This design was run with modified .lib files in place of the original ASAP7 PDK's. Gate delays, capacitances and power were changed (see the excerpt below), so these are not the results of the original ASAP7. The PDK's .lef, .gds and wire RC files are unchanged.

$ cat src/rtl/instr_fetch.sv
// ============================================================================
//  Module   : instr_fetch
//  Purpose  : PC owner and IF/ID register with valid/ready, stall and redirect
//  Revision : 1.0
// ============================================================================
`default_nettype none

module instr_fetch #(
   parameter int unsigned          PC_WIDTH    = 8,
   parameter int unsigned          INSTR_WIDTH = 32,
   parameter logic [PC_WIDTH-1:0]  RESET_PC    = '0
) (
   input  logic                   sysclk,
   input  logic                   rst,
   output logic [PC_WIDTH-1:0]    imem_addr,
   input  logic [INSTR_WIDTH-1:0] imem_instr,
   input  logic                   redirect_valid,
   input  logic [PC_WIDTH-1:0]    redirect_pc,
   output logic                   out_valid,
   input  logic                   out_ready,
   output logic [INSTR_WIDTH-1:0] out_instr,
   output logic [PC_WIDTH-1:0]    out_pc,
   output logic [PC_WIDTH-1:0]    out_pc_plus4,
   output logic                   misalign_err,
   output logic [15:0]            fetch_count
);

   localparam logic [PC_WIDTH-1:0] C_PC_STEP = PC_WIDTH'(4);

   logic [PC_WIDTH-1:0]    fetch_pc_q, fetch_pc_d;
   logic                   valid_q, valid_d;
   logic [INSTR_WIDTH-1:0] instr_q, instr_d;
   logic [PC_WIDTH-1:0]    pc_q, pc_d;
   logic                   misalign_q, misalign_d;
   logic [15:0]            count_q, count_d;
   logic                   xfer;

   assign xfer = valid_q && out_ready;

   always_comb begin
      fetch_pc_d = fetch_pc_q;
      valid_d    = valid_q;
      instr_d    = instr_q;
      pc_d       = pc_q;
      misalign_d = misalign_q;
      count_d    = count_q + {15'd0, xfer};
      // Redirect flushes the output register even when decode takes it this cycle.
      if (redirect_valid) begin
         fetch_pc_d = {redirect_pc[PC_WIDTH-1:2], 2'b00};
         valid_d    = 1'b0;
         if (redirect_pc[1:0] != 2'b00) begin
            misalign_d = 1'b1;
         end
      end else if (!valid_q || out_ready) begin
         instr_d    = imem_instr;
         pc_d       = fetch_pc_q;
         valid_d    = 1'b1;
         fetch_pc_d = fetch_pc_q + C_PC_STEP;
      end
   end

   always_ff @(posedge sysclk) begin
      if (rst) begin
         fetch_pc_q <= RESET_PC;
         valid_q    <= 1'b0;
         instr_q    <= '0;
         pc_q       <= '0;
         misalign_q <= 1'b0;
         count_q    <= '0;
      end else begin
         fetch_pc_q <= fetch_pc_d;
         valid_q    <= valid_d;
         instr_q    <= instr_d;
         pc_q       <= pc_d;
         misalign_q <= misalign_d;
         count_q    <= count_d;
      end
   end

   assign imem_addr    = fetch_pc_q;
   assign out_valid    = valid_q;
   assign out_instr    = instr_q;
   assign out_pc       = pc_q;
   assign out_pc_plus4 = pc_q + C_PC_STEP;
   assign misalign_err = misalign_q;
   assign fetch_count  = count_q;

endmodule

`default_nettype wire

$ cat config.mk
export PLATFORM = asap7
export DESIGN_NAME = instr_fetch
export DESIGN_NICKNAME = d
export VERILOG_FILES = /design/src/rtl/instr_fetch.sv
export SDC_FILE = /design/constraint.sdc
export NUM_CORES = 1
export LEC_CHECK = 0
export ABC_AREA = 1
export BUFFER_PORTS_ARGS = -buffer_cell BUFx2_ASAP7_75t_R
export CORE_UTILIZATION = 54
export CORNER = TC
export DETAILED_ROUTE_END_ITERATION = 7
export PLACE_DENSITY = 0.85
export SLEW_MARGIN = 10
export SYNTH_ARGS = -nofsm -noshare
export SYNTH_HDL_FRONTEND = slang
export SYNTH_SLANG_ARGS = --single-unit
export TC_NLDM_LIB_FILES = /design/modified/asap7sc7p5t_AO_RVT_TT_nldm_211120.lib /design/modified/asap7sc7p5t_INVBUF_RVT_TT_nldm_220122.lib /design/modified/asap7sc7p5t_OA_RVT_TT_nldm_211120.lib /design/modified/asap7sc7p5t_SIMPLE_RVT_TT_nldm_211120.lib /design/modified/asap7sc7p5t_SEQ_RVT_TT_nldm_220123.lib
$ cat constraint.sdc
# times in ps, capacitances in fF
create_clock -name sysclk -period 300 [get_ports sysclk]
set_input_delay 60 -clock sysclk [delete_from_list [all_inputs] [get_ports sysclk]]
set_output_delay 60 -clock sysclk [all_outputs]
set_load 2 [all_outputs]
$ cat asap7_excerpts/config.mk
# Some lines of asap7/config.mk
# A value set with ?= is a default, which the design's own settings replace.
export DONT_USE_CELLS          = *x1p*_ASAP7* *xp*_ASAP7*
export DONT_USE_CELLS          += SDF* ICG*
export IO_PLACER_H             ?= M4
export IO_PLACER_V             ?= M5
export MIN_ROUTING_LAYER       ?= M2
export MIN_CLK_ROUTING_LAYER   ?= M4
export MAX_ROUTING_LAYER       ?= M7
$ cat asap7_excerpts/tech.lef
# Some lines of asap7/lef/asap7_tech_1x_201209.lef
LAYER M2
  TYPE ROUTING ;
  DIRECTION HORIZONTAL ;
  WIDTH 0.018 ;
  PITCH 0.045 0.036 ;
END M2
LAYER M3
  TYPE ROUTING ;
  DIRECTION VERTICAL ;
  PITCH 0.036 ;
  WIDTH 0.018 ;
END M3
LAYER M4
  TYPE ROUTING ;
  DIRECTION HORIZONTAL ;
  PITCH 0.048 ;
  WIDTH 0.024 ;
END M4
LAYER M5
  TYPE ROUTING ;
  DIRECTION VERTICAL ;
  PITCH 0.048 ;
  WIDTH 0.024 ;
END M5
LAYER M6
  TYPE ROUTING ;
  DIRECTION HORIZONTAL ;
  PITCH 0.064 ;
  WIDTH 0.032 ;
END M6
LAYER M7
  TYPE ROUTING ;
  DIRECTION VERTICAL ;
  PITCH 0.064 ;
  WIDTH 0.032 ;
  TYPE ROUTING ;
  DIRECTION VERTICAL ;
END M7
# Some lines of asap7/lef/asap7sc7p5t_28_R_1x_220121a.lef
SITE asap7sc7p5t
  CLASS CORE ;
  SIZE 0.054 BY 0.270 ;
END asap7sc7p5t
$ cat asap7_excerpts/setRC.tcl
# Some lines of asap7/setRC.tcl
# kohm/um and fF/um, for estimates until the routed wires are extracted.
set_layer_rc -layer M2 -resistance 4.62311E-02 -capacitance 1.84542E-01
set_layer_rc -layer M3 -resistance 3.63251E-02 -capacitance 1.53955E-01
set_layer_rc -layer M4 -resistance 2.03083E-02 -capacitance 1.89434E-01
set_layer_rc -layer M5 -resistance 1.93005E-02 -capacitance 1.71593E-01
set_layer_rc -layer M6 -resistance 1.18619E-02 -capacitance 1.76146E-01
set_layer_rc -layer M7 -resistance 1.25311E-02 -capacitance 1.47030E-01
set_wire_rc -signal -resistance 3.23151E-02 -capacitance 1.73323E-01
set_wire_rc -clock -resistance 5.13971E-02 -capacitance 1.44549E-01
$ cat asap7_excerpts/modified/cells.lib
/* modified .lib (not the original values) */
/* Excerpt of the modified library that the flow read. Cells: for some kinds of gate, the type with
   the most total area after synthesis of run 1. Some cells of the worst setup path after synthesis
   of run 1 are included. Delay tables are given for some arcs of that path, cut to the rows and
   columns near its slews and loads. Where several tables fit an arc's edges, the slowest sets its
   delay; tables that set no delay on this path are left out. Further tables are examples, with
   their first few index points only. All files have the units and conditions of the first. Other
   cells, attributes and tables are omitted. */
/* /design/modified/asap7sc7p5t_AO_RVT_TT_nldm_211120.lib (modified) */
library (asap7sc7p5t_AO_RVT_TT_nldm_211120) {
  delay_model : table_lookup;
  capacitive_load_unit (1,ff);
  leakage_power_unit : "1pW";
  time_unit : "1ps";
  voltage_unit : "1V";
  nom_voltage : 0.7;
  lu_table_template (delay_template_7x7_x1) {
    variable_1 : input_net_transition;
    variable_2 : total_output_net_capacitance;
  }
  cell (AOI21x1_ASAP7_75t_R) {
    area : 0.11664;
    leakage_power () {
      value : 111.724;
    }
    pin (Y) {
      direction : output;
      function : "(!A1 * !B) + (!A2 * !B)";
      timing () {
        related_pin : "A1";
        timing_sense : negative_unate;
        timing_type : combinational;
        cell_rise (delay_template_7x7_x1) {
          index_1 ("5, 10");
          index_2 ("0.36, 0.72");
          values ( \
            "4.44095, 5.27147", \
            "5.11882, 5.94146" \
          );
        }
      }
    }
    pin (A1) {
      direction : input;
      capacitance : 1.2349;
      rise_capacitance : 1.2197;
      fall_capacitance : 1.2349;
    }
    pin (A2) {
      direction : input;
      capacitance : 1.06925;
      rise_capacitance : 1.06925;
      fall_capacitance : 1.06834;
    }
    pin (B) {
      direction : input;
      capacitance : 1.25915;
      rise_capacitance : 1.25915;
      fall_capacitance : 1.25696;
    }
  }
}
/* /design/modified/asap7sc7p5t_INVBUF_RVT_TT_nldm_220122.lib (modified) */
library (asap7sc7p5t_INVBUF_RVT_TT_nldm_211120) {
  lu_table_template (delay_template_7x7_x1) {
    variable_1 : input_net_transition;
    variable_2 : total_output_net_capacitance;
  }
  power_lut_template (power_template_7x7_x1) {
    variable_1 : input_transition_time;
    variable_2 : total_output_net_capacitance;
  }
  cell (BUFx6f_ASAP7_75t_R) {
    area : 0.1458;
    leakage_power () {
      value : 290.583;
    }
    pin (Y) {
      direction : output;
      function : "A";
      timing () {
        related_pin : "A";
        timing_sense : positive_unate;
        timing_type : combinational;
        cell_rise (delay_template_7x7_x1) {
          index_1 ("5, 10, 20");
          index_2 ("2.88, 5.76");
          values ( \
            "9.84156, 11.464", \
            "11.0013, 12.6204", \
            "13.2161, 14.8286" \
          );
        }
      }
    }
    pin (A) {
      direction : input;
      capacitance : 1.09461;
      rise_capacitance : 1.09354;
      fall_capacitance : 1.09461;
    }
  }
  cell (INVx1_ASAP7_75t_R) {
    area : 0.04374;
    leakage_power () {
      value : 25.5794;
    }
    pin (Y) {
      direction : output;
      function : "!A";
      timing () {
        related_pin : "A";
        timing_sense : negative_unate;
        timing_type : combinational;
        cell_rise (delay_template_7x7_x1) {
          index_1 ("5, 10");
          index_2 ("0.72, 1.44");
          values ( \
            "6.14736, 8.75871", \
            "7.74243, 10.3382" \
          );
        }
      }
      internal_power () {
        related_pin : "A";
        rise_power (power_template_7x7_x1) {
          index_1 ("5, 10");
          index_2 ("0.72, 1.44, 2.88");
          values ( \
            "0.0692983, 0.0711115, 0.0723364", \
            "0.0662551, 0.0679657, 0.0684895" \
          );
        }
      }
    }
    pin (A) {
      direction : input;
      capacitance : 0.750113;
      rise_capacitance : 0.750113;
      fall_capacitance : 0.749773;
    }
  }
}
/* /design/modified/asap7sc7p5t_OA_RVT_TT_nldm_211120.lib (modified) */
library (asap7sc7p5t_OA_RVT_TT_nldm_211120) {
  lu_table_template (delay_template_7x7_x1) {
    variable_1 : input_net_transition;
    variable_2 : total_output_net_capacitance;
  }
  power_lut_template (power_template_7x7_x1) {
    variable_1 : input_transition_time;
    variable_2 : total_output_net_capacitance;
  }
  cell (OA21x2_ASAP7_75t_R) {
    area : 0.10206;
    leakage_power () {
      value : 152.927;
    }
    pin (Y) {
      direction : output;
      function : "(A1 * B) + (A2 * B)";
      timing () {
        related_pin : "A1";
        timing_sense : positive_unate;
        timing_type : combinational;
        cell_rise (delay_template_7x7_x1) {
          index_1 ("5, 10");
          index_2 ("1.44, 2.88, 5.76");
          values ( \
            "15.9865, 18.7817, 23.633", \
            "17.1392, 19.9324, 24.7778" \
          );
        }
      }
      internal_power () {
        related_pin : "B";
        when : "(!A1 * A2)";
        rise_power (power_template_7x7_x1) {
          index_1 ("5, 10, 20");
          index_2 ("1.44, 2.88, 5.76");
          values ( \
            "0.183646, 0.192521, 0.201525", \
            "0.179731, 0.188338, 0.197572", \
            "0.175307, 0.179291, 0.18932" \
          );
        }
      }
    }
    pin (A1) {
      direction : input;
      capacitance : 0.510309;
      rise_capacitance : 0.503373;
      fall_capacitance : 0.510309;
    }
    pin (A2) {
      direction : input;
      capacitance : 0.5381;
      rise_capacitance : 0.53721;
      fall_capacitance : 0.5381;
    }
    pin (B) {
      direction : input;
      capacitance : 0.526842;
      rise_capacitance : 0.526842;
      fall_capacitance : 0.519902;
    }
  }
}
/* /design/modified/asap7sc7p5t_SIMPLE_RVT_TT_nldm_211120.lib (modified) */
library (asap7sc7p5t_SIMPLE_RVT_TT_nldm_211120) {
  lu_table_template (delay_template_7x7_x1) {
    variable_1 : input_net_transition;
    variable_2 : total_output_net_capacitance;
  }
  cell (AND3x1_ASAP7_75t_R) {
    area : 0.08748;
    leakage_power () {
      value : 60.456;
    }
    pin (Y) {
      direction : output;
      function : "(A * B * C)";
      timing () {
        related_pin : "A";
        timing_sense : positive_unate;
        timing_type : combinational;
        cell_rise (delay_template_7x7_x1) {
          index_1 ("5, 10, 20");
          index_2 ("0.72, 1.44, 2.88");
          values ( \
            "17.3035, 20.2916, 25.4018", \
            "18.3272, 21.3527, 26.4042", \
            "20.5914, 23.5299, 28.6312" \
          );
        }
      }
    }
    pin (A) {
      direction : input;
      capacitance : 0.501292;
      rise_capacitance : 0.500737;
      fall_capacitance : 0.501292;
    }
    pin (B) {
      direction : input;
      capacitance : 0.470063;
      rise_capacitance : 0.470063;
      fall_capacitance : 0.459936;
    }
    pin (C) {
      direction : input;
      capacitance : 0.469446;
      rise_capacitance : 0.469446;
      fall_capacitance : 0.458385;
    }
  }
  cell (NAND2x1_ASAP7_75t_R) {
    area : 0.08748;
    leakage_power () {
      value : 64.7772;
    }
    pin (Y) {
      direction : output;
      function : "(!A) + (!B)";
      timing () {
        related_pin : "B";
        timing_sense : negative_unate;
        timing_type : combinational;
        cell_rise (delay_template_7x7_x1) {
          index_1 ("10, 20, 40");
          index_2 ("0.72, 1.44, 2.88");
          values ( \
            "8.84094, 11.4567, 16.5668", \
            "11.5783, 14.5985, 19.7068", \
            "15.465, 19.5857, 26.001" \
          );
        }
      }
    }
    pin (A) {
      direction : input;
      capacitance : 0.802048;
      rise_capacitance : 0.802048;
      fall_capacitance : 0.772717;
    }
    pin (B) {
      direction : input;
      capacitance : 0.802168;
      rise_capacitance : 0.800963;
      fall_capacitance : 0.802168;
    }
  }
  cell (NOR2x1_ASAP7_75t_R) {
    area : 0.08748;
    leakage_power () {
      value : 74.6771;
    }
    pin (Y) {
      direction : output;
      function : "(!A * !B)";
      timing () {
        related_pin : "A";
        timing_sense : negative_unate;
        timing_type : combinational;
        cell_fall (delay_template_7x7_x1) {
          index_1 ("40, 80");
          index_2 ("0.72, 1.44, 2.88, 5.76");
          values ( \
            "14.1252, 17.1521, 21.8907, 29.472", \
            "19.0994, 22.9386, 29.4828, 39.6497" \
          );
        }
      }
      timing () {
        related_pin : "B";
        timing_sense : negative_unate;
        timing_type : combinational;
        cell_fall (delay_template_7x7_x1) {
          index_1 ("10, 20, 40, 80");
          index_2 ("1.44, 2.88");
          values ( \
            "9.00253, 12.8269", \
            "11.5706, 15.4963", \
            "15.268, 20.4394", \
            "20.2492, 27.3814" \
          );
        }
      }
    }
    pin (A) {
      direction : input;
      capacitance : 0.951292;
      rise_capacitance : 0.915556;
      fall_capacitance : 0.951292;
    }
    pin (B) {
      direction : input;
      capacitance : 0.966321;
      rise_capacitance : 0.966321;
      fall_capacitance : 0.963974;
    }
  }
  cell (OR3x1_ASAP7_75t_R) {
    area : 0.08748;
    leakage_power () {
      value : 88.9079;
    }
    pin (Y) {
      direction : output;
      function : "(A) + (B) + (C)";
      timing () {
        related_pin : "A";
        timing_sense : positive_unate;
        timing_type : combinational;
        cell_rise (delay_template_7x7_x1) {
          index_1 ("5, 10");
          index_2 ("0.72, 1.44");
          values ( \
            "10.5107, 12.9284", \
            "11.8345, 14.2476" \
          );
        }
      }
    }
    pin (A) {
      direction : input;
      capacitance : 0.63883;
      rise_capacitance : 0.63883;
      fall_capacitance : 0.636565;
    }
    pin (B) {
      direction : input;
      capacitance : 0.597307;
      rise_capacitance : 0.585082;
      fall_capacitance : 0.597307;
    }
    pin (C) {
      direction : input;
      capacitance : 0.597616;
      rise_capacitance : 0.584251;
      fall_capacitance : 0.597616;
    }
  }
  cell (TIELOx1_ASAP7_75t_R) {
    area : 0.04374;
    leakage_power () {
      value : 1.32447;
    }
    pin (L) {
      direction : output;
      function : "0";
    }
  }
  cell (XOR2x2_ASAP7_75t_R) {
    area : 0.16038;
    leakage_power () {
      value : 136.398;
    }
    pin (Y) {
      direction : output;
      function : "(A * !B) + (!A * B)";
      timing () {
        related_pin : "A";
        timing_sense : negative_unate;
        timing_type : combinational;
        when : "B";
        cell_fall (delay_template_7x7_x1) {
          index_1 ("5, 10, 20, 40");
          index_2 ("1.44, 2.88");
          values ( \
            "20.9242, 23.3224", \
            "22.1789, 24.583", \
            "24.3977, 26.7918", \
            "27.5566, 29.9448" \
          );
        }
      }
    }
    pin (A) {
      direction : input;
      capacitance : 0.994504;
      rise_capacitance : 0.906279;
      fall_capacitance : 0.994504;
    }
    pin (B) {
      direction : input;
      capacitance : 1.04979;
      rise_capacitance : 1.04979;
      fall_capacitance : 1.04148;
    }
  }
}
/* /design/modified/asap7sc7p5t_SEQ_RVT_TT_nldm_220123.lib (modified) */
library (asap7sc7p5t_SEQ_RVT_TT_nldm_220123) {
  lu_table_template (delay_template_7x7) {
    variable_1 : input_net_transition;
    variable_2 : total_output_net_capacitance;
  }
  power_lut_template (passive_power_template_7x1) {
    variable_1 : input_transition_time;
  }
  cell (DFFHQNx1_ASAP7_75t_R) {
    area : 0.2916;
    leakage_power () {
      value : 153.924;
    }
    pin (QN) {
      direction : output;
      function : "IQN";
      timing () {
        related_pin : "CLK";
        timing_sense : non_unate;
        timing_type : rising_edge;
        cell_rise (delay_template_7x7) {
          index_1 ("5, 10");
          index_2 ("2.88, 5.76, 11.52");
          values ( \
            "61.4857, 75.1926, 99.5363", \
            "63.2706, 76.9756, 101.319" \
          );
        }
      }
    }
    pin (CLK) {
      direction : input;
      capacitance : 0.436757;
      rise_capacitance : 0.43651;
      fall_capacitance : 0.436757;
      internal_power () {
        when : "(!D * !QN)";
        fall_power (passive_power_template_7x1) {
          index_1 ("5, 10");
          values ( \
            "0.367256, 0.365059" \
          );
        }
      }
    }
    pin (D) {
      direction : input;
      capacitance : 0.514116;
      rise_capacitance : 0.514116;
      fall_capacitance : 0.51125;
    }
    ff (IQN,IQNN) {
      clocked_on : "CLK";
      next_state : "!D";
    }
  }
}
Results with the modified .lib:
Use of the excerpt's cells after synthesis of run 1
{"cell_type": "DFFHQNx1", "count": 62, "area_um2": 18.079}
{"cell_type": "OA21x2", "count": 76, "area_um2": 7.757}
{"cell_type": "INVx1", "count": 63, "area_um2": 2.756}
{"cell_type": "AOI21x1", "count": 17, "area_um2": 1.983}
{"cell_type": "NOR2x1", "count": 20, "area_um2": 1.750}
{"cell_type": "NAND2x1", "count": 16, "area_um2": 1.400}
{"cell_type": "BUFx6f", "count": 7, "area_um2": 1.021}
{"cell_type": "XOR2x2", "count": 5, "area_um2": 0.802}
{"cell_type": "AND3x1", "count": 9, "area_um2": 0.787}
{"cell_type": "OR3x1", "count": 4, "area_um2": 0.350}
{"cell_type": "TIELOx1", "count": 1, "area_um2": 0.044}
{"cell_type": "other types (22)", "count": 79, "area_um2": 8.792}
{"cell_type": "total", "count": 359, "area_um2": 45.519}

Cell delays on the worst setup path before layout of run 1
Ideal clock, no wire load.
{"block": "synth_path_start", "path_kind": "reg2out", "launch_clock_arrival_ps": 0.0}
{"cell_type": "DFFHQNx1", "pins": "CLK->QN", "edge_in_out": "rise->rise", "in_slew_ps": 0.0, "fanout": 4, "output_load_fF": 4.57, "arc_delay_ps": 67.8}
{"cell_type": "NOR2x1", "pins": "A->Y", "edge_in_out": "rise->fall", "in_slew_ps": 52.6, "fanout": 2, "output_load_fF": 1.80, "arc_delay_ps": 20.3}
{"cell_type": "NAND2x1", "pins": "B->Y", "edge_in_out": "fall->rise", "in_slew_ps": 21.1, "fanout": 2, "output_load_fF": 1.87, "arc_delay_ps": 16.4}
{"cell_type": "NOR2x1", "pins": "B->Y", "edge_in_out": "rise->fall", "in_slew_ps": 21.3, "fanout": 2, "output_load_fF": 1.80, "arc_delay_ps": 12.8}
{"cell_type": "NAND2x1", "pins": "B->Y", "edge_in_out": "fall->rise", "in_slew_ps": 18.4, "fanout": 1, "output_load_fF": 0.91, "arc_delay_ps": 11.9}
{"cell_type": "XOR2x2", "pins": "A->Y", "edge_in_out": "rise->fall", "in_slew_ps": 16.8, "fanout": 1, "output_load_fF": 2.00, "arc_delay_ps": 24.6}
{"block": "synth_path_end", "arrival_time_ps": 153.8, "required_ps": 240.0, "slack_ps": 86.2}

Results with the modified .lib:
==> run metrics, run 1 <==
hold-fix buffer count after cts 0; CTS tree built; largest delay contributor family on the critical path flip-flops; R2R cell count 4; Slew Limit Fails 0; Global Route Usage Sum 8.833%; initial core utilization between 50% and 60%; switching share of power 38.37%; Max VDD drop 0.001795 V; Placement Setup Slack about 60 ps; core box area between 80 and 90 µm²; input/output buffers 111; reg2reg setup slack 113 ps; Longest Clk Path Bufs 2; first-pass GRT wire length ~1400 µm; vias in the first global route around 3200; largest net degree at the start of global routing 46; worst rel slew slack ~55%; Final TNS setup 0 ps; root buffer cell BUFx2; final critical path time including I/O delays and setup approximately 270 ps; Setup Viol. Count Final 0; DR iter-0 viols between 90 and 100; CP arrival approximately 210 ps; max incr delay on CP roughly 70 ps; Worst EP required about 240 ps; Final nets roughly 510; CP max FO 4; Congestion Overflow GR 0; Core Util, Final about 66%; CTS clk-pin slew, worst paths 23 ps; synthesized area ~46 µm²; clk sinks 62; Final WS setup 31.28 ps; Worst setup EP type primary output; antenna-violating nets left 0; Die Span Y 11.18 µm; Final Wtd Congestion a little over 0.5; 1st-pass router iterations 3; Yosys reg bits 62; clock share of power a little under a third; PwrDens just over 7000 mW/mm²; later-pin clock latency in the skew report approximately 40 ps; ant diodes 0; H-tree depth 3; vias per cell slightly above 6; num ports about 120; Layout Skew about 4.2 ps; routed length per placed instance 1.664 µm; sequential share of power about 45%; final hold viol count 0; Synth warnings 1; sequential area share after synthesis approximately 40%; Layout area overhead 18.77%; total wire length about 900 µm; cell with the largest stage delay on the worst path DFFHQNx1; number of CTS-inserted buffers 9; highest clock rate approximately 3700 MHz; Cell Area, Placed roughly 53 µm²; Worst-Margin Slew ~140 ps; Detail Placement HPWL between 600 and 700 µm; Die X 11.18 µm; combinational power share a little under a quarter; cell count after synthesis 359; CP Class reg2out; worst hold path type in2reg; RSZ-0062 raised after global routing no; count of buffer and inverter cells on the critical path 1; element type at the critical path start flop; max cap viols 0; post-cts resize count 0; CP endpoint out_pc_plus4[7]; row count 33; share of cells above drive strength 1 about half; Leak ~34 nW; most frequent cells in the layout 120 x BUFx2, 76 x OA21x2, 63 x INVx1; r2r startpoint out_valid; Critical Path Start out_pc[2]; fin crit share around 90%; worst-path cell chain NOR2x1 > NAND2x1 > NOR2x1 > NAND2x1 > XOR2x2 > BUFx2; Total Power between 0.3 and 0.4 mW; R2R Path End out_instr[17]; status finished clean; Die ar. roughly 130 µm²; fin area approximately 54 µm²; Residual DRC 0; Mean Syn Cell Area around 0.13 µm²; routed vias approximately 3300; sw power roughly 0.15 mW; most common cell after layout, fill and taps aside BUFx2; Critical Path Stages 6; Int Power 0.2377 mW; Yosys cell types 33; Setup Buffers After CTS 0
-- cells in the mapped netlist --
master / count / share of area (%)
NAND2x1: 16 / 3.1
NAND2x2: 5 / 1.6
DFFHQNx1: 62 / 40
AOI211x1: 1 / 0.38
AO21x1: 17 / 3.3
AND2x2: 7 / 1.3
AO22x1: 1 / 0.29
INVx1: 63 / 6.1
BUFx12f: 3 / 1.7
INVx4: 1 / 0.19
AND2x4: 1 / 0.32
OA211x2: 4 / 1.0
AOI21x1: 17 / 4.4
NOR3x1: 1 / 0.35
OR3x1: 4 / 0.77
AOI22x1: 1 / 0.32
BUFx3: 3 / 0.58
AO21x2: 1 / 0.22
NOR2x2: 4 / 1.3
XOR2x2: 5 / 1.8
INVx3: 2 / 0.32
INVx2: 4 / 0.51
NOR3x2: 1 / 0.64
BUFx2: 13 / 2.1
OA21x2: 76 / 17
OAI21x1: 1 / 0.26
BUFx6f: 7 / 2.2
NOR2x1: 20 / 3.8
AND3x1: 9 / 1.7
OR4x1: 1 / 0.22
AO32x1: 1 / 0.26
TIELOx1: 1 / 0.096
NAND3x1: 6 / 2.1
-- power groups by stage --
stage | Clock, mW | Combinational (mW) | Sequential, mW
floorplan | 0 | 0.0727 | 0.179
global placement | 0 | 0.0911 | 0.178
detailed placement | 0 | 0.0920 | 0.179
CTS | 0.122 | 0.0925 | 0.173
global route | 0.130 | 0.0969 | 0.173
finish | 0.121 | 0.0919 | 0.173
-- tightest hold or removal path, stage by stage --
cell	delay, ps
BUFx2	11
AOI22x1	6
AOI21x1	4
-- sequential cells by signal (all words and copies together) (netlist names) --
register      cells
fetch_count      16
out_valid         1
out_instr        32
imem_addr         6
out_pc            6
misalign_err      1
-- layer usage --
metal  track usage (%)  vias to the layer above  wire (µm)  share of wire (%)
M1                   -                     1334          -                  -
M2               19.68                     1677        334                 38
M3               16.13                      224        381                 43
M4               3.506                       68        115                 13
M5               4.214                        0         54                6.1
M6                   0                        0          0                  0
M7                   0                        -          0                  0
-- how the worst min path moves through the flow --
| stage | cells past startpoint | slack, ps | endpoint | startpoint |
|---|---|---|---|---|
| 2_1_floorplan | 1 | 56 | fetch_count[4] | fetch_count[4] |
| 3_3_place_gp | 1 | 58 | fetch_count[8] | fetch_count[8] |
| 6_report | 3 | 25 | imem_addr[3] | redirect_pc[3] |
| 3_5_place_dp | 1 | 59 | fetch_count[4] | fetch_count[4] |
| 4_1_cts | 3 | 24 | imem_addr[3] | redirect_pc[3] |
| 5_1_grt | 3 | 22 | imem_addr[3] | redirect_pc[3] |
-- through the flow --
| stage | hold WS (ps) | instances |
|---|---|---|
| finish | 25.42 | 533 |
| global route | 22.35 | 533 |
| CTS | 24.25 | 533 |
| detailed placement | 59.09 | 517 |
| global placement | 57.61 | 517 |
| floorplan | 55.53 | 364 |
-- cell type report --
type | count | area, µm²
Tie cell | 6 | 0.2624
Inverter | 70 | 3.222
Multi-Input combinational cell | 200 | 21.16
Clock buffer | 9 | 0.6561
Clock inverter | 7 | 0.4957
Fill cell | 460 | 27.25
Tap cell | 66 | 1.925
Timing Repair Buffer | 113 | 8.267
Sequential cell | 62 | 18.08
-- logic make-up after synthesis --
group | count (synthesis) | share of synthesized area [%]
other cells | 1 | 0.09609
buf+inv | 96 | 13.71
flops | 62 | 39.72
compound gates | 120 | 27.42
simple gates | 75 | 17.30
xor+xnor | 5 | 1.762
Power figures use the tool's default switching activity.
==> run 2: changes to the inputs <==
--- a/config.mk
+++ b/config.mk
@@ -7,10 +7,10 @@
 export LEC_CHECK = 0
 export ABC_AREA = 1
 export BUFFER_PORTS_ARGS = -buffer_cell BUFx2_ASAP7_75t_R
-export CORE_UTILIZATION = 54
+export CORE_UTILIZATION = 52
 export CORNER = TC
 export DETAILED_ROUTE_END_ITERATION = 7
-export PLACE_DENSITY = 0.85
+export PLACE_DENSITY = 0.82
 export SLEW_MARGIN = 10
 export SYNTH_ARGS = -nofsm -noshare
 export SYNTH_HDL_FRONTEND = slang
==> constraint.sdc (replaced) <==
# times in ps, capacitances in fF
create_clock -name sysclk -period 270 [get_ports sysclk]
set_input_delay 54 -clock sysclk [delete_from_list [all_inputs] [get_ports sysclk]]
set_output_delay 54 -clock sysclk [all_outputs]
set_load 2 [all_outputs]
Results with the modified .lib:
==> run 2 against run 1 <==
  * Clock skew fell by 0.43 ps
  * First-iteration DRC count decreased by 25%
  * Combinational power rose by 12%
  * Global-route usage fell by 0.23 points
  * Sequential cell count stayed put
  * Utilization down 2.4 points
  * Count of clock-buffer cells in the layout increased by 2
  * Final cell count increased by 0.75%
  * Via count down 1.8%
  * Setup slack lost 18 ps
  * Hold slack got worse by 5.5 ps
  * Sequential power grew 11%
  * Largest power group unchanged
==> run metrics, run 2 (synthesis results as in run 1) <==
status finished clean; most common cell after layout, fill and taps aside BUFx2; Slew Limit Fails 0; PwrDens about 8300 mW/mm²; initial core utilization a little over half; worst rel slew slack roughly three quarters; Layout area overhead 20.02%; Cell Area, Placed around 53 µm²; ant diodes 0; final critical path time including I/O delays and setup ~260 ps; core box area between 80 and 90 µm²; Final Wtd Congestion 0.5466; clk sinks 62; input/output buffers approximately 110; CTS clk-pin slew, worst paths ~21 ps; Residual DRC 0; element type at the critical path start flop; Final nets 508; max cap viols 0; hold-fix buffer count after cts 0; Worst-Margin Slew between 80 and 90 ps; worst hold path type in2reg; Core Util, Final between 60% and 70%; number of CTS-inserted buffers 9; highest clock rate between 3000 and 4000 MHz; post-cts resize count 0; Leak between 30 and 40 nW; combinational power share around 23%; worst-path cell chain NOR2x1 > NAND2x1 > NOR2x1 > NAND2x1 > XOR2x2 > BUFx2; H-tree depth 3; Setup Viol. Count Final 0; share of cells above drive strength 1 roughly half; routed length per placed instance 1.655 µm; WL M3 between 300 and 400 µm; Worst setup EP type primary output; CTS tree built; later-pin clock latency in the skew report 38 ps; max reg flops 32; Post-Layout Cell Count about 540; Placement Setup Slack 52.69 ps; Final WS setup 12.90 ps; CP arrival approximately 200 ps; cell with the largest stage delay on the worst path DFFHQNx1; switching share of power a little over a third; vias per cell 6.041; WL M2 between 300 and 400 µm; sw power roughly 0.16 mW; final hold viol count 0; Max VDD drop ~0.0024 V; Final TNS setup 0 ps; Placed Cells incl. Taps 520; clock share of power 34.8%; 1st-pass router iterations 4; Global Route Usage Sum between 8 and 9%; max incr delay on CP between 60 and 70 ps; Detail Placement HPWL slightly below 700 µm; M4 routed WL 126 µm; most frequent cells in the layout 121 x BUFx2, 76 x OA21x2, 63 x INVx1; row count 34; sequential share of power 42.5%; Int Power 0.2936 mW; num ports ~120; routed vias between 3000 and 4000; first-pass GRT wire length between 1000 and 1500 µm; Congestion Overflow GR 0; largest net degree at the start of global routing 46; Worst EP required between 200 and 250 ps; Die ar. around 130 µm²; fin crit share between 90% and 100%; antenna-violating nets left 0; vias in the first global route ~3200; Longest Clk Path Bufs 2; CP Class reg2out; Die X 11.36 µm; root buffer cell BUFx2; RSZ-0062 raised after global routing no; Layout Skew 3.726 ps; DR iter-0 viols approximately 70; CP max FO 3; Die Span Y 11.36 µm; fin area between 50 and 60 µm²; total wire length roughly 890 µm
## run 2: worst paths after layout
| kind | start | to | slack (ps) | cells past startpoint |
|---|---|---|---|---|
| max | out_pc[3] | out_pc_plus4[7] | 13 | 6 |
| max reg2reg | fetch_count[5] | fetch_count[11] | 81 | 6 |
| min reg2reg | fetch_count[8] | fetch_count[8] | 57 | 1 |
| min | redirect_pc[3] | imem_addr[3] | 20 | 3 |
## run 2: layout make-up
cell class,instances,area [µm²]
multi-input combinational,200,21.16
timing repair buffer,115,8.442
fill,456,30.63
clock inverter,5,0.3208
clock buffer,11,1.166
sequential,62,18.08
tap,68,1.983
tie,6,0.2624
inverter,70,3.222
## run 2: per-stage QoR
stage | power [mW] | hold slack, ps
detailed placement | 0.3007 | 58.38
floorplan | 0.2793 | 52.67
global placement | 0.2998 | 57.51
CTS | 0.4538 | 19.28
finish | 0.4512 | 19.95
global route | 0.4689 | 16.94
## run 2: what timing repair did
item / CTS / global route
setup buffers: 0 / 1
hold endpoints to repair: 0 / 0
setup endpoints to repair: 0 / 1
## run 2: power groups by stage
stage | combinational, mW | sequential, mW | clock (mW)
after floorplan | 0.0807 | 0.199 | 0
after global placement | 0.102 | 0.198 | 0
after detailed placement | 0.102 | 0.199 | 0
after CTS | 0.103 | 0.192 | 0.159
after global routing | 0.108 | 0.192 | 0.169
final | 0.103 | 0.192 | 0.157
## run 2: critical path, delay by kind of cell, from the launching register on
family                 cells  cell delay, ps
flip-flops                 1              67
buffers and inverters      1              14
XOR/XNOR                   1              22
AND/OR/NAND/NOR            4              60
## run 2: per-layer routing
| layer | GRT usage, % | up-vias | share of wire (%) |
|---|---|---|---|
| M1 | - | 1338 | - |
| M7 | 0 | - | 0 |
| M4 | 5.014 | 68 | 14 |
| M3 | 16.14 | 180 | 43 |
| M6 | 0 | 0 | 0 |
| M5 | 3.775 | 0 | 6.9 |
| M2 | 17.57 | 1658 | 36 |
==> run 3: changes to the inputs <==
--- a/config.mk
+++ b/config.mk
@@ -9,8 +9,10 @@
 export BUFFER_PORTS_ARGS = -buffer_cell BUFx2_ASAP7_75t_R
 export CORE_UTILIZATION = 52
 export CORNER = TC
+export CTS_CLUSTER_SIZE = 14
 export DETAILED_ROUTE_END_ITERATION = 7
 export PLACE_DENSITY = 0.82
+export REMOVE_ABC_BUFFERS = 1
 export SLEW_MARGIN = 10
 export SYNTH_ARGS = -nofsm -noshare
 export SYNTH_HDL_FRONTEND = slang
Results with the modified .lib:
==> run 3 against run 2 <==
  * Power is 5.0% lower
  * Register-to-register slack better by 3 ps
  * First-iteration DRC count is 26% higher
  * Utilization is 0.36 points lower
==> run metrics, run 3 (synthesis results as in run 1) <==
status finished clean; hold-fix buffer count after cts 0; Worst-Margin Slew about 84 ps; Min-Delay Endpoint imem_addr[3]; vias per cell 6.084; most common cell after layout, fill and taps aside BUFx2; Layout area overhead 19.35%; most frequent cells in the layout 122 x BUFx2, 76 x OA21x2, 63 x INVx1; RSZ-0062 raised after global routing no; max reg flops 32; CTS clk-pin slew, worst paths ~20 ps; share of cells above drive strength 1 between 50% and 60%; CP arrival approximately 200 ps; Global Route Usage Sum under 10%; Leak about 34 nW; max cap viols 0; M4 routed WL around 110 µm; worst hold slack about 21 ps; reg2reg setup slack 84 ps; largest net degree at the start of global routing 46; Final Wtd Congestion roughly 0.54; first-pass GRT wire length about 1400 µm; Setup Buffers After CTS 0; number of CTS-inserted buffers 9; CP max FO 4; worst rel slew slack 73.83%; Post-Layout Cell Count around 540; routed vias between 3000 and 4000; DR iter-0 viols 87; later-pin clock latency in the skew report between 30 and 40 ps; R2R cell count 6; 1st-pass router iterations 4; Die X 11.36 µm; Setup Viol. Count Final 0; Core Util, Final a little under two thirds; row count 34; Longest Clk Path Bufs 2; H-tree depth 3; Placed Cells incl. Taps 520; initial core utilization between 50% and 60%; worst hold path type in2reg; r2r startpoint fetch_count[5]; Layout Skew approximately 3.8 ps; antenna-violating nets left 0; Slew Limit Fails 0; Residual DRC 0; Detail Placement HPWL around 700 µm; element type at the critical path start flop; PwrDens 7892 mW/mm²; Max VDD drop between 0.002 and 0.0025 V; vias in the first global route 3316; Die Span Y approximately 11 µm; highest clock rate 3868 MHz; WL M2 322 µm; post-cts resize count 0; num ports 118; clk sinks 62; core box area around 85 µm²; hold_sp redirect_pc[3]; final hold viol count 0; Congestion Overflow GR 0; Final TNS setup 0 ps; Worst EP required approximately 220 ps; Die ar. between 100 and 150 µm²; routed length per placed instance 1.672 µm; ant diodes 0; CTS tree built; root buffer cell BUFx2; Final nets a little over 500; fin crit share approximately 96%; Hold Path Stages 3; R2R Path End fetch_count[11]; Worst setup EP type primary output; CP Class reg2out; final critical path time including I/O delays and setup around 260 ps; Total Power 0.4288 mW; WL M3 slightly below 400 µm; Critical Path Start out_pc[2]; input/output buffers around 110; total wire length 896 µm
==> run 3: changes by cell type in the layout (fill, tap and decap cells not counted) <==
cell    change
BUFx3       -2
BUFx4f      +2
BUFx2       +1
BUFx24      -1
BUFx6f      +1
INVx2       -1
INVx4       -1
==> run 3: worst max-delay path by stage <==
stage | cells past startpoint | end
final | 6 | out_pc_plus4[7]
after global routing | 6 | out_pc_plus4[7]
after CTS | 6 | out_pc_plus4[7]
after detailed placement | 6 | out_pc_plus4[7]
after global placement | 6 | out_pc_plus4[7]
after floorplan | 5 | out_pc_plus4[7]
==> run 3: layout make-up <==
| cell class | count | area [µm²] |
|---|---|---|
| flip-flops and latches | 62 | 18.08 |
| inverters | 70 | 3.222 |
| fillers | 479 | 30.94 |
| clock inverters | 3 | 0.1750 |
| well taps | 68 | 1.983 |
| clock buffers | 13 | 1.035 |
| tie cells | 6 | 0.2624 |
| repair buffers | 114 | 8.413 |
| multi-input cells | 200 | 21.16 |
==> run 3: through the flow <==
stage / cell area (µm²) / setup slack (ps)
after detailed placement: 53.11 / 55.23
after global placement: 53.11 / 58.05
after floorplan: 42.72 / 62.22
after global routing: 54.33 / 0.6566
final: 54.33 / 11.49
after CTS: 54.33 / 9.333
==> run 3: metal layers <==
metal	vias to the layer above	GRT usage, %	part of all wire [%]
M1	1336	-	-
M2	1647	18.40	36
M3	207	17.08	44
M4	71	3.002	12
M5	0	5.166	7.7
M6	0	0	0
M7	-	0	0
==> run 3: worst max-delay path, stage by stage, from the launching register on <==
cell and delay, ps:
DFFHQNx1 68, NOR2x1 19, NAND2x1 17, NOR2x1 13, NAND2x1 12, XOR2x2 22
BUFx2 14
==> run 3: where the power goes <==
part / total, mW / switching (mW) / internal (mW)
Combinational: 0.102 / 0.0531 / 0.0492
Clock: 0.134 / 0.0909 / 0.0433
Sequential: 0.192 / 0.00778 / 0.184
